### src/rtl/axis_s2mm_framer.sv
// Purpose : AXI4-Stream framing stage in front of the DMA S2MM port. Counts beats,
//           tags TLAST every cfg_pkt_len beats (or on upstream TLAST / flush) and
//           registers the stream through a 2-entry skid buffer.
// Latency : 1 cycle from input handshake to m_axis_tvalid when the buffer is empty;
//           1 beat/cycle sustained while m_axis_tready=1.
// Backpressure: s_axis_tready is a registered "skid not full" flag, never a
//           combinational function of m_axis_tready; it is also gated by cfg_en
//           between packets.
//
// Ports:
//   sys_clk, perif_rst          single clock, synchronous active-high reset
//   cfg_pkt_len, cfg_en, flush  framing control (length 0 behaves as 1)
//   s_axis_*                    upstream stream from the role
//   m_axis_*                    framed stream to the DMA
//   pkt_cnt, busy               status for the user register file
module axis_s2mm_framer #(
    parameter int DATA_WIDTH = 32,
    parameter int LEN_WIDTH  = 16,
    parameter int CNT_WIDTH  = 32
) (
    input  logic                    sys_clk,
    input  logic                    perif_rst,
    input  logic [LEN_WIDTH-1:0]    cfg_pkt_len,
    input  logic                    cfg_en,
    input  logic                    flush,
    input  logic [DATA_WIDTH-1:0]   s_axis_tdata,
    input  logic [DATA_WIDTH/8-1:0] s_axis_tkeep,
    input  logic                    s_axis_tvalid,
    input  logic                    s_axis_tlast,
    output logic                    s_axis_tready,
    output logic [DATA_WIDTH-1:0]   m_axis_tdata,
    output logic [DATA_WIDTH/8-1:0] m_axis_tkeep,
    output logic                    m_axis_tvalid,
    output logic                    m_axis_tlast,
    input  logic                    m_axis_tready,
    output logic [CNT_WIDTH-1:0]    pkt_cnt,
    output logic                    busy
);

    localparam int KEEP_WIDTH = DATA_WIDTH / 8;

    typedef struct packed {
        logic [DATA_WIDTH-1:0] dat;
        logic [KEEP_WIDTH-1:0] keep;
        logic                  last;
    } beat_t;

    typedef enum logic {
        IDLE = 1'b0,
        OPEN = 1'b1
    } state_t;

    // Framing state
    state_t               state;
    logic [LEN_WIDTH-1:0] beat_cnt;
    logic [LEN_WIDTH-1:0] len_lat;
    logic                 flush_pend;

    // Skid buffer state
    beat_t main_q;
    beat_t skid_q;
    logic  main_vld;
    logic  skid_vld;
    logic  not_full;

    logic                 in_fire;
    logic                 out_fire;
    logic                 tag;
    logic                 skid_vld_nxt;
    logic [LEN_WIDTH-1:0] cfg_len_eff;
    logic [LEN_WIDTH-1:0] len_cur;
    beat_t                in_beat;

    assign cfg_len_eff = (cfg_pkt_len == '0) ? LEN_WIDTH'(1) : cfg_pkt_len;

    // The first beat of a packet is judged against the live config, later
    // beats against the length latched when the packet opened.
    assign len_cur = (state == OPEN) ? len_lat : cfg_len_eff;

    // Between packets cfg_en holds the stream off; an open packet always completes.
    assign s_axis_tready = not_full & ((state == OPEN) | cfg_en);

    assign in_fire  = s_axis_tvalid & s_axis_tready;
    assign out_fire = main_vld & m_axis_tready;

    // A flush while idle is dropped so that no empty packet can ever be produced.
    assign tag = (beat_cnt == len_cur - LEN_WIDTH'(1))
               | s_axis_tlast
               | flush_pend
               | (flush & (state == OPEN));

    assign in_beat = beat_t'{dat: s_axis_tdata, keep: s_axis_tkeep, last: tag};

    // Skid only holds data while the main register is stalled.
    assign skid_vld_nxt = (main_vld & ~m_axis_tready) & (skid_vld | in_fire);

    always_ff @(posedge sys_clk) begin
        if (perif_rst) begin
            state      <= IDLE;
            beat_cnt   <= '0;
            len_lat    <= '0;
            flush_pend <= 1'b0;
        end else begin
            if (in_fire) begin
                if (tag) begin
                    state      <= IDLE;
                    beat_cnt   <= '0;
                    flush_pend <= 1'b0;
                end else begin
                    state    <= OPEN;
                    beat_cnt <= beat_cnt + LEN_WIDTH'(1);
                    if (state == IDLE) begin
                        len_lat <= cfg_len_eff;
                    end
                end
            end else if (flush && (state == OPEN)) begin
                flush_pend <= 1'b1;
            end
        end
    end

    always_ff @(posedge sys_clk) begin
        if (perif_rst) begin
            main_q   <= '0;
            skid_q   <= '0;
            main_vld <= 1'b0;
            skid_vld <= 1'b0;
            not_full <= 1'b0;
        end else begin
            if (!main_vld || m_axis_tready) begin
                // Main register is free this cycle: the older skid beat goes first.
                if (skid_vld) begin
                    main_q   <= skid_q;
                    main_vld <= 1'b1;
                    skid_vld <= 1'b0;
                end else begin
                    main_vld <= in_fire;
                    if (in_fire) begin
                        main_q <= in_beat;
                    end
                end
            end else if (in_fire) begin
                skid_q   <= in_beat;
                skid_vld <= 1'b1;
            end
            not_full <= ~skid_vld_nxt;
        end
    end

    always_ff @(posedge sys_clk) begin
        if (perif_rst) begin
            pkt_cnt <= '0;
        end else if (out_fire && main_q.last) begin
            pkt_cnt <= pkt_cnt + CNT_WIDTH'(1);
        end
    end

    assign m_axis_tdata  = main_q.dat;
    assign m_axis_tkeep  = main_q.keep;
    assign m_axis_tlast  = main_q.last;
    assign m_axis_tvalid = main_vld;

    assign busy = (state == OPEN) | main_vld | skid_vld;

endmodule

### config.mk
export PLATFORM = asap7
export DESIGN_NAME = axis_s2mm_framer
export DESIGN_NICKNAME = d
export VERILOG_FILES = /design/src/rtl/axis_s2mm_framer.sv
export SDC_FILE = /design/constraint.sdc
export NUM_CORES = 1
export LEC_CHECK = 0
export ABC_AREA = 1
export CAP_MARGIN = 5
export CORE_ASPECT_RATIO = 1.2
export CORE_MARGIN = 1
export CORE_UTILIZATION = 58
export CORNER = BC
export DETAILED_ROUTE_END_ITERATION = 16
export DONT_BUFFER_PORTS = 1
export PLACE_DENSITY = 0.79
export SLEW_MARGIN = 20
export SYNTH_ARGS = -nofsm -noshare
export SYNTH_HDL_FRONTEND = slang
export SYNTH_SLANG_ARGS = --single-unit
### constraint.sdc
# times in ps, capacitances in fF
create_clock -name sys_clk -period 282 [get_ports sys_clk]
set_clock_uncertainty 10 [all_clocks]
set_input_delay 0 -clock sys_clk [delete_from_list [all_inputs] [get_ports sys_clk]]
set_output_delay 0 -clock sys_clk [all_outputs]
set_load 0.5 [all_outputs]
**Yosys cells after proc, flatten, opt, wreduce, memory -nomap -nowiden**

Cells that the tools add are included.

- Flip-flop bits (word level): 143
- Latch bits: 0
- Bits in writable memories: 0
- Memory bits (read-only): 0
- Input bits: 59
- Logic and storage cells: 58
- Memories: 0

- $add $sub $neg: 3
- Multipliers: 0
- Div/mod/pow operators: 0
- Magnitude comparators: 0
- Equal/unequal tests: 2
- Shift-type cells: 0
- Mux-type cells: 10
- Bitwise operators: 17
- Reductions and logical operators: 12

Operators with widths:

| cell | number |
|---|---|
| $mux 37 | 2 |
| $mux 16 | 3 |
| $add 32x1->32 const B | 1 |
| $add 16x1->16 const B | 1 |
| $eq 16x16->1 | 1 |
| $logic_not 16->1 | 1 |
| $sub 16x1->16 const B | 1 |
| $reduce_and 2->1 | 4 |
| $or 1x1->1 | 7 |
| $and 1x1->1 | 6 |
| $mux 1 | 5 |
| $not 1->1 | 4 |
| $reduce_bool 2->1 | 2 |
| $logic_and 1x1->1 | 2 |
| $ne 2x1->1 const B | 1 |
| $reduce_or 2->1 | 1 |
| $logic_not 1->1 | 1 |
| $logic_or 1x1->1 | 1 |

**Depth between registers and ports, before layout**

Gate-level depths: netlist of run 1.

- Depth after elaboration: 10
- Depth in mapped cells: 17

**Least setup slack after synthesis of run 1**

OpenSTA, ideal clock, no wires.

- Path type: register to register
- Start: reg state
- End: reg skid_q[0] (netlist name)
- Setup time: 15.0 ps
- Data arrival time: 288.7 ps
- Required time: 257.0 ps
- Path slack: -31.8 ps
- Cell stages (with the launch flop): 16
- Path buffers: 3
- Cell sequence: DFFHQNx1 BUFx6f BUFx12f AOI21x1 NAND2x1 INVx2 OAI21x1 NOR2x1 XNOR2x2 NOR2x1 NAND3x1 NOR2x1 INVx1 OAI21x1 BUFx6f OA21x2

- Word-level cells in the longest chain between the ends: 6
- Elaborated cells on any way between the ends: 11
- Those cells by class: add/sub (1); eq/ne (1); mux (1); bitwise (7); reduce/logical (1)

RTL lines:

| what | line | source |
|---|---|---|
| from (decl) | 54 | `state_t state;` |
| from (signal assigned) | 99 | `state <= IDLE;` |
| from (signal assigned) | 106 | `state <= IDLE;` |
| from (signal assigned) | 110 | `state <= OPEN;` |
| $mux 16 | - |  |
| $sub 16x1->16 | 87 | `assign tag = (beat_cnt == len_cur - LEN_WIDTH'(1))` |
| $eq 16x16->1 | 87 |  |
| $or 1x1->1 | 88 | `\| s_axis_tlast` |
| $or 1x1->1 | 89 | `\| flush_pend` |
| $or 1x1->1 | 90 | `\| (flush & (state == OPEN));` |
| to (signal assigned) | 143 | `skid_q <= in_beat;` |
| to (decl) | 61 | `beat_t skid_q;` |

Parallel ways exist; a longest one is shown, timed or not.
A chain may end at the register's enable or synchronous reset.

**Worst setup path after layout of run 1**

- Start: reg state
- End: reg len_lat[12]

- Word-level cells in the longest chain between the ends: 8
- Elaborated cells on any way between the ends: 12
- Those cells by class: add/sub (1); eq/ne (1); mux (1); bitwise (8); reduce/logical (1)

RTL lines:

| what | line | source |
|---|---|---|
| $mux 16 | - |  |
| $sub 16x1->16 | 87 |  |
| $eq 16x16->1 | 87 |  |
| $or 1x1->1 | 88 |  |
| $or 1x1->1 | 89 |  |
| $or 1x1->1 | 90 |  |
| $not 1->1 (no line) | - |  |
| $reduce_and 2->1 (no line) | - |  |
| to (signal assigned) | 113 | `len_lat <= cfg_len_eff;` |
| to (decl) | 56 | `logic [LEN_WIDTH-1:0] len_lat;` |

Parallel ways exist; a longest one is shown, timed or not.

==> results of run 1 <==
[how the worst max path moves through the flow]
stage / from / end / slack, ps / depth (start not counted)
final: state / len_lat[12] / -32 / 16
after global routing: state / len_lat[12] / -45 / 16
after CTS: state / beat_cnt[13] / -25 / 16
after detailed placement: state / beat_cnt[8] / -27 / 14
after global placement: state / len_lat[8] / -25 / 15
after floorplan: state / skid_q[0] / -31 / 14
[per-layer routing]
metal | up-vias | share of wire [%] | GRT usage [%]
M1 | 3833 | - | -
M2 | 5274 | 31 | 24.5
M3 | 716 | 53 | 27.0
M4 | 124 | 11 | 4.34
M5 | 0 | 4.0 | 2.46
M6 | 0 | 0 | 0
M7 | - | 0 | 0
[synth_stat cells, types with 5 or more instances]
cell	instances	share of area, %
NOR3x1	6	0.81
AND2x2	16	1.2
INVx1	148	5.4
OA211x2	75	7.4
BUFx2	48	2.9
AND3x1	35	2.6
NOR2x1	69	5.1
OA21x2	58	5.0
NAND3x1	40	5.4
AOI21x1	55	5.4
DFFHQNx1	143	35
OAI21x1	30	2.9
AO21x1	29	2.1
NAND2x1	156	11
XNOR2x2	5	0.67
XOR2x2	31	4.2
BUFx6f	7	0.86
[layout make-up]
| type | instances | share of cell area [%] |
|---|---|---|
| repair buffers | 394 | 19.7 |
| multi-input cells | 617 | 42.6 |
| well taps | 114 | 2.12 |
| clock inverters | 9 | 1.09 |
| inverters | 150 | 4.24 |
| clock buffers | 23 | 3.63 |
| flip-flops and latches | 143 | 26.7 |
[flip-flops by register name, indices dropped and copies added, names as in the netlist]
name	count
skid_q	37
m_axis_tdata	32
pkt_cnt	32
beat_cnt	16
len_lat	16
m_axis_tkeep	4
flush_pend	1
m_axis_tlast	1
m_axis_tvalid	1
not_full	1
skid_vld	1
state	1
[metrics by stage]
stage,setup WS [ps],area (µm²)
4_1_cts,-25.3,150
5_1_grt,-44.7,156
3_5_place_dp,-26.7,125
6_report,-31.7,156
3_3_place_gp,-25.0,125
2_1_floorplan,-31.3,120
[cells by family (layout without fill, tap and decap cells)]
kind of cell | Yosys count | in the layout | share of synthesized area (%)
buf+inv | 206 | 576 | 9.57
xor+xnor | 36 | 36 | 4.86
compound gates | 249 | 249 | 23.1
simple gates | 332 | 332 | 27.4
flops | 143 | 143 | 35.1
[power by group]
group	switching (mW)	internal [mW]
Sequential	0.00766	0.788
Combinational	0.148	0.157
Clock	0.384	0.608
[layout by cell type, fill, tap and decap left out, types with 2 or more instances in the layout]
cell	count
OR2x2	3
CKINVDCx5p33	2
NAND2x2	2
AOI21x1	55
INVx8	2
NOR2x1	68
AO21x1	29
BUFx6f	11
OAI21x1	30
OA21x2	58
BUFx3	63
AND4x1	3
XNOR2x2	5
NAND3x1	36
XOR2x2	31
AND3x1	33
NOR3x1	6
AND3x2	2
NAND2x1	154
AND2x2	15
INVx1	145
OA211x2	75
BUFx24	5
BUFx4f	2
DFFHQNx1	142
NOR2x2	2
INVx6	3
BUFx2	316
BUFx10	18
NAND3x2	4
INVx2	5
[worst max-delay path: stages (launching register included)]
cell and delay (ps):
DFFHQNx1 41, BUFx10 26, NOR2x1 12, AOI21x1 14, NAND2x1 16, NOR2x1 15
INVx1 12, NOR3x1 16, BUFx3 19, NAND3x1 10, NAND2x1 9, NAND3x1 15
NOR2x1 10, AOI21x1 15, BUFx5 27, NAND3x1 11, AOI21x1 10
[repair_timing]
| item | CTS | global route |
|---|---|---|
| cloned | 1 | 0 |
| setup buffers | 0 | 4 |
| endpoints found under the setup margin | 35 | 38 |
| hold buffers | 229 | 87 |
| pin swaps | 1 | 4 |
| resized for setup | 5 | 5 |
| hold endpoints to repair | 139 | 79 |
==> flow_metrics.tcl, run 1 <==
set metrics [dict create \
    static-leakage-power_nw 103 \
    io_buffers 0 \
    cts_tree "done" \
    synth_cells 966 \
    rsz0062_at_grt "yes" \
    drc 0 \
    syn_avg_cell_area_um2 0.123 \
    grtUsageTotal_pct 12.1 \
    ys_seq_elements 143 \
    fin_crit_sh_pct 111 \
    num_rows 57 \
    numClockSinks 143 \
    clk_pin_slew_ps 13 \
    syn-num-nets 1025 \
    layoutNonFillerInstCount 1450 \
    critPathKind "reg -> reg" \
    multi_input_area_um2 66.6 \
    firstDrtPassIters 4 \
    maxCapViolCount 0 \
    die_y_um 17.7 \
    synthArstFlopShare_pct 0 \
    min_to "pkt_cnt[29]" \
    period_minus_slack_ps 314 \
    drtIter0Drc 235 \
    maxSlewViolCount 0 \
    setup_slack_ps -31.7 \
    worstHoldStart "perif_rst" \
    whs_path_depth 1 \
    worstSetupEndpointType "flop" \
    yosys_most_used_dff "DFFHQNx1" \
    grt_pass1_vias 8938 \
    finalPower_mw 2.09 \
    syn_area_um2 119 \
    fin_setup_tns_ps -954 \
    wl_m3_um 1630 \
    ctsHtreeMaxLevel 4 \
    core_area_um2 200 \
    wl_m4_um 340 \
    grt_pass1_wl_um 4280 \
    grt_max_degree 73 \
    violations "hold timing, setup timing" \
    setup_viol 35 \
    dp.cells 1097 \
    vias_per_cell 6.86 \
    tightest_slew_ps 165 \
    final_core_util_pct 78.1 \
    num_vias 9947 \
    yosys_warnings 1 \
    wl_m2_um 953 \
    worstPathMaxFanout 22 \
    place_hpwl_um 1540 \
    whs_ps -73.3 \
    ant_nets 0 \
    area_growth_pct 31.6 \
    cp.required_ps 320 \
    clock_latency_ps 65 \
    r2r_slack_ps -32 \
    min_path_type "in -> reg" \
    pin_count 131 \
    nNetsFinal 1382 \
    die_x_um 15.1 \
    finalHoldViolations 38 \
    wirelength_um 3040 \
    fillers 765 \
    seq_area_um2 41.7 \
    outcome "finished, violations left" \
    pwr_density_cell_nw_per_um2 13400 \
    diodes 0 \
    start_util_pct 59.4 \
    peakVddDrop_mv 5.41 \
    synth_cell_type_count 27 \
    drive_gt1_share_pct 47.2 \
    cts_buffers 17 \
    place_congestion 0.563 \
    cts.path.max_buffers 2 \
    cp-start-kind "flop" \
    timing.fmax_ghz 3.19 \
    routedWlPerCell_um 2.10 \
    cts_root_buf "BUFx4" \
    dieArea_um2 266 \
    arrival_ps 352 \
    max_slew_margin_pct 48.5 \
    r2r_start "state" \
    r2r_cells 16 \
    overflow 0 \
    yosysSeqAreaShare_pct 35.1 \
    r2r_end "len_lat[12]" \
]
Note: power is estimated with default switching activity, not from simulation.
==> run 2: changes to the inputs <==
Settings changed: CORE_UTILIZATION 58 to 40, CTS_CLUSTER_SIZE set to 14, PLACE_DENSITY 0.79 to not set.
==> run 2 against run 1 <==
  * The flow still finishes with violations (hold timing, setup timing)
  * Clock power decreased by 5.5%
  * Sequential cell count unchanged
  * Via count decreased by 5.9%
  * Cell area increased by 1.7%
  * Global-route usage decreased by 3.9 points
  * Sequential power about the same
  * Cell count increased by 2.3%
  * Die area increased by 39%
  * Fmax decreased by 0.83%
  * Sequential share of layout area decreased by 0.45 points
  * Wire length decreased by 12%
  * First-iteration DRC count decreased by 48%
==> flow_metrics.tcl, run 2 (synthesized netlist as in run 1, its figures left out) <==
set metrics [dict create \
    outcome "finished, violations left" \
    violations "hold timing, setup timing" \
    vias_per_cell 6.31 \
    grt_pass1_wl_um 4020 \
    tightest_slew_ps 146 \
    wl_m4_um 253 \
    multi_input_area_um2 67.5 \
    fillers 1413 \
    cts_tree "done" \
    ant_nets 0 \
    clock_latency_ps 64 \
    setup_slack_ps -34.3 \
    cts_root_buf "BUFx4" \
    clk_pin_slew_ps 15 \
    largest-register "skid_q" \
    whs_ps -75.2 \
    die_y_um 20.9 \
    final_area_um2 159 \
    pin_count 131 \
    place_area_um2 127 \
    maxCapViolCount 0 \
    finalPower_mw 2.05 \
    fin_crit_sh_pct 112 \
    wirelength_um 2670 \
    peakVddDrop_mv 6.57 \
    drtIter0Drc 123 \
    overflow 0 \
    cts_buffers 17 \
    critPathKind "reg -> reg" \
    seq_area_um2 41.7 \
    worstSetupEndpointType "flop" \
    cpPeakStageDelay_ps 42 \
    io_buffers 0 \
    numClockSinks 143 \
    period_minus_slack_ps 316 \
    cp.required_ps 321 \
    final_common_cell "BUFx2" \
    core_area_um2 292 \
    crit_slowest_cell "DFFHQNx1" \
    max_slew_margin_pct 54.5 \
    arrival_ps 355 \
    drc 0 \
    min_path_type "in -> reg" \
    die_x_um 17.7 \
    timing.fmax_ghz 3.16 \
    place_hpwl_um 1630 \
    nNetsFinal 1393 \
    final_cell_mix "319 x BUFx2, 153 x NAND2x1, 145 x INVx1" \
    start_util_pct 40.7 \
    cp-start-kind "flop" \
    grt_max_degree 74 \
    cts.path.max_buffers 2 \
    finalHoldViolations 38 \
    largest_reg_flops 37 \
    layoutNonFillerInstCount 1484 \
    wl_m3_um 1370 \
    grt_pass1_vias 8518 \
    fin_setup_tns_ps -1026 \
    crit_chain "BUFx6f, BUFx6f, NOR2x2, AOI21x1, NAND2x1, NOR2x1, INVx1, NOR3x1, BUFx3, NAND3x1, NAND2x1, NAND3x1, NOR2x1, AOI21x1, BUFx6f, BUFx4f, NAND3x1, AOI21x1" \
    place_congestion 0.568 \
    ctsHtreeMaxLevel 4 \
    dp_slack_ps -29.6 \
    firstDrtPassIters 4 \
    rsz0062_at_grt "yes" \
    static-leakage-power_nw 105 \
    maxSlewViolCount 0 \
    num_rows 69 \
    dieArea_um2 370 \
    pwr_density_cell_nw_per_um2 12900 \
    area_growth_pct 33.9 \
    setup_viol 35 \
    routedWlPerCell_um 1.80 \
    diodes 0 \
    dp.cells 1124 \
    num_vias 9360 \
    grtUsageTotal_pct 8.24 \
    worstPathMaxFanout 8 \
    drive_gt1_share_pct 48.4 \
    wl_m2_um 982 \
]
## run 2: cell types whose count changed in the layout (fill, tap and decap cells not counted), moves of 2 or more
cell	before	now
NAND3x1	36	34
BUFx12f	0	3
NAND3x2	4	6
NOR2x2	2	9
BUFx12	0	2
BUFx6f	11	20
BUFx2	316	319
INVx8	2	0
BUFx10	18	16
NOR2x1	68	61
INVx6	3	1
## run 2: area by class of cell
type,instances,area share (%)
tap,138,2.53
clock inverter,6,0.632
inverter,150,4.17
multi-input combinational,617,42.4
clock buffer,25,3.60
sequential,143,26.2
timing repair buffer,405,20.4
## run 2: through the flow
step | hold WS (ps) | util [%]
after floorplan | 1.08 | -
after global placement | -10.9 | 43.4
after detailed placement | -8.75 | 43.4
after CTS | -77.6 | 52.3
after global routing | -79.1 | 54.6
final | -75.2 | 54.6
## run 2: power breakdown
| part | total [mW] | switching (mW) | internal, mW |
|---|---|---|---|
| sequential | 0.796 | 0.00691 | 0.789 |
| clock | 0.937 | 0.342 | 0.595 |
| combinational | 0.316 | 0.148 | 0.168 |
| total | 2.05 | 0.497 | 1.55 |
## run 2: routing by layer
| metal | share of wire (%) | up-vias | track usage (%) |
|---|---|---|---|
| M4 | 9.5 | 77 | 3.69 |
| M5 | 2.3 | 0 | 1.82 |
| M6 | 0 | 0 | 0 |
| M1 | - | 3851 | - |
| M2 | 37 | 4990 | 17.1 |
| M3 | 51 | 442 | 17.4 |
| M7 | 0 | - | 0 |
## run 2: worst paths after layout
path          startpoint          end  slack (ps)  cells after the start
max reg2reg        state  len_lat[14]         -34                     18
min reg2reg  pkt_cnt[30]  pkt_cnt[30]          32                      1
max                state  len_lat[14]         -34                     18
min            perif_rst  pkt_cnt[29]         -75                      1
## run 2: worst max-delay path: cells and delay by family, from the launching register on
kind | cells | cell delay, ps
AOI/OAI and AO/OA | 3 | 36
buffers and inverters | 6 | 101
DFF | 1 | 42
and+or+nand+nor | 9 | 106
## run 2: repair_timing
action                                  CTS  global route
endpoints found under the hold margin   143            73
hold buffers                            236            81
cloned                                    2             1
pin swaps                                20             7
setup buffers                             7             2
resized for setup                        20             8
endpoints found under the setup margin   35            37
==> run 3: changes to the inputs <==
Settings changed: CTS_BUF_LIST set to BUFx4_ASAP7_75t_R.
==> run 3 against run 2 <==
  * Sequential share of layout area increased by 0.21 points
  * The run ends with setup timing unresolved
  * Critical endpoint unchanged
  * Fmax increased by 0.52%
  * Largest cell class unchanged
  * Cell count increased by 2.1%
  * Highest routed layer unchanged
  * Sequential cell count unchanged
==> flow_metrics.tcl, run 3 (synthesized netlist as in run 1, its figures left out) <==
set metrics [dict create \
    r2r_end "len_lat[14]" \
    worstPathMaxFanout 8 \
    core_area_um2 292 \
    cts.path.max_buffers 2 \
    fin_crit_sh_pct 112 \
    rsz0062_at_grt "yes" \
    vias_per_cell 6.24 \
    tightest_slew_ps 185 \
    arrival_ps 348 \
    cpPeakStageDelay_ps 44 \
    pwr_density_cell_nw_per_um2 10300 \
    drtIter0Drc 113 \
    r2r_slack_ps -33 \
    fin_setup_tns_ps -1010 \
    clock_latency_ps 58 \
    clk_pin_slew_ps 20 \
    start_util_pct 40.7 \
    period_minus_slack_ps 315 \
    cp-start-kind "flop" \
    ant_nets 0 \
    overflow 0 \
    cts_tree "done" \
    maxSlewViolCount 0 \
    cp.required_ps 315 \
    final_common_cell "BUFx2" \
    wirelength_um 2640 \
    cts_buffers 17 \
    outcome "finished, violations left" \
    largest_reg_flops 37 \
    cts_root_buf "BUFx4" \
    grtUsageTotal_pct 8.25 \
    finalPower_mw 1.63 \
    io_buffers 0 \
    finalHoldViolations 0 \
    path_buf_inv 5 \
    static-leakage-power_nw 103 \
    worstSetupEndpointType "flop" \
    maxCapViolCount 0 \
    place_congestion 0.568 \
    crit_family "simple AND/OR/NAND/NOR gates" \
    grt_max_degree 74 \
    crit_end "len_lat[14]" \
    firstDrtPassIters 6 \
    crit_slowest_cell "DFFHQNx1" \
    drc 0 \
    ctsHtreeMaxLevel 4 \
    max_slew_margin_pct 42.2 \
    num_vias 9450 \
    timing.fmax_ghz 3.18 \
    numClockSinks 143 \
    final_core_util_pct 54.1 \
    cp.depth 17 \
    multi_input_area_um2 67.3 \
    whs_ps 3.22 \
    grt_pass1_wl_um 4020 \
    die_y_um 20.9 \
    largest-register "skid_q" \
    min_path_type "in -> reg" \
    r2r_cells 17 \
    crit_chain "BUFx6f, BUFx12f, NOR2x1, AOI21x1, AND2x2, NAND2x1, NOR3x2, BUFx3, NAND3x1, NAND2x1, NAND3x1, NOR2x1, AOI21x1, BUFx6f, BUFx6f, NAND3x1, AOI21x1" \
    routedWlPerCell_um 1.74 \
    violations "setup timing" \
    fillers 1427 \
    setup_viol 36 \
    startpoint "state" \
    dieArea_um2 370 \
    pin_count 131 \
    place_hpwl_um 1630 \
    grt_pass1_vias 8550 \
    area_growth_pct 32.8 \
    seq_area_um2 41.7 \
    setup_slack_ps -32.7 \
    num_rows 69 \
    peakVddDrop_mv 3.84 \
    die_x_um 17.7 \
    diodes 0 \
    nNetsFinal 1424 \
    r2r_start "state" \
    drive_gt1_share_pct 49.2 \
    critPathKind "reg -> reg" \
    final_cell_mix "346 x BUFx2, 154 x NAND2x1, 145 x INVx1" \
]
[run 3: changes by cell type in the layout (fill, tap and decap cells not counted), sizes merged]
| cell | before | now |
|---|---|---|
| INV | 154 | 160 |
| BUF | 430 | 455 |
[run 3: layer usage]
metal  routed length [µm]  part of all wire [%]  vias to the layer above  track usage (%)
M3                   1350                    51                      412             17.3
M2                    983                    37                     5049             17.1
M1                      -                     -                     3914                -
M6                      0                     0                        0                0
M7                      0                     0                        -                0
M5                     56                   2.1                        0             1.82
M4                    245                   9.3                       75             3.75
[run 3: cell type report]
| cell class | count | area share (%) |
|---|---|---|
| clock buffers | 19 | 1.23 |
| clock inverters | 12 | 0.933 |
| inverters | 150 | 4.20 |
| multi-input cells | 617 | 42.6 |
| flip-flops and latches | 143 | 26.4 |
| well taps | 138 | 2.55 |
| repair buffers | 436 | 22.1 |
[run 3: worst register-to-register path: cells and delay by family (launching register included)]
kind,cells,stage delay (ps)
simple gates,9,121
flops,1,44
compound gates,3,37
buf+inv,5,91
[run 3: metrics by stage]
stage          setup slack, ps  cell area [µm²]  cells
3_3_place_gp             -28.6              127   1124
2_1_floorplan            -31.3              120    966
6_report                 -32.7              158   1515
5_1_grt                  -41.1              158   1515
3_5_place_dp             -29.6              127   1124
4_1_cts                  -30.3              148   1398
[run 3: worst min path at each step]
stage / from / end / depth (start not counted)
after floorplan: s_axis_tdata[5] / skid_q[10] / 1
final: cfg_pkt_len[4] / len_lat[4] / 7
after CTS: perif_rst / pkt_cnt[29] / 1
after global routing: cfg_pkt_len[9] / len_lat[9] / 8
after global placement: perif_rst / m_axis_tlast / 1
after detailed placement: perif_rst / pkt_cnt[29] / 1
[run 3: what timing repair did]
item / CTS / global route
setup buffers: 7 / 4
gates resized for setup: 11 / 13
hold endpoints to repair: 140 / 72
hold buffers: 234 / 112
pin swaps: 12 / 11
setup endpoints to repair: 35 / 37
gates cloned: 2 / 1
[run 3: where the power goes]
group | leakage (nW) | switching [mW] | internal (mW) | total (mW)
combinational | 77.1 | 0.157 | 0.177 | 0.334
sequential | 23.6 | 0.00673 | 0.783 | 0.790
clock | 2.24 | 0.315 | 0.187 | 0.503
total | 103 | 0.479 | 1.15 | 1.63
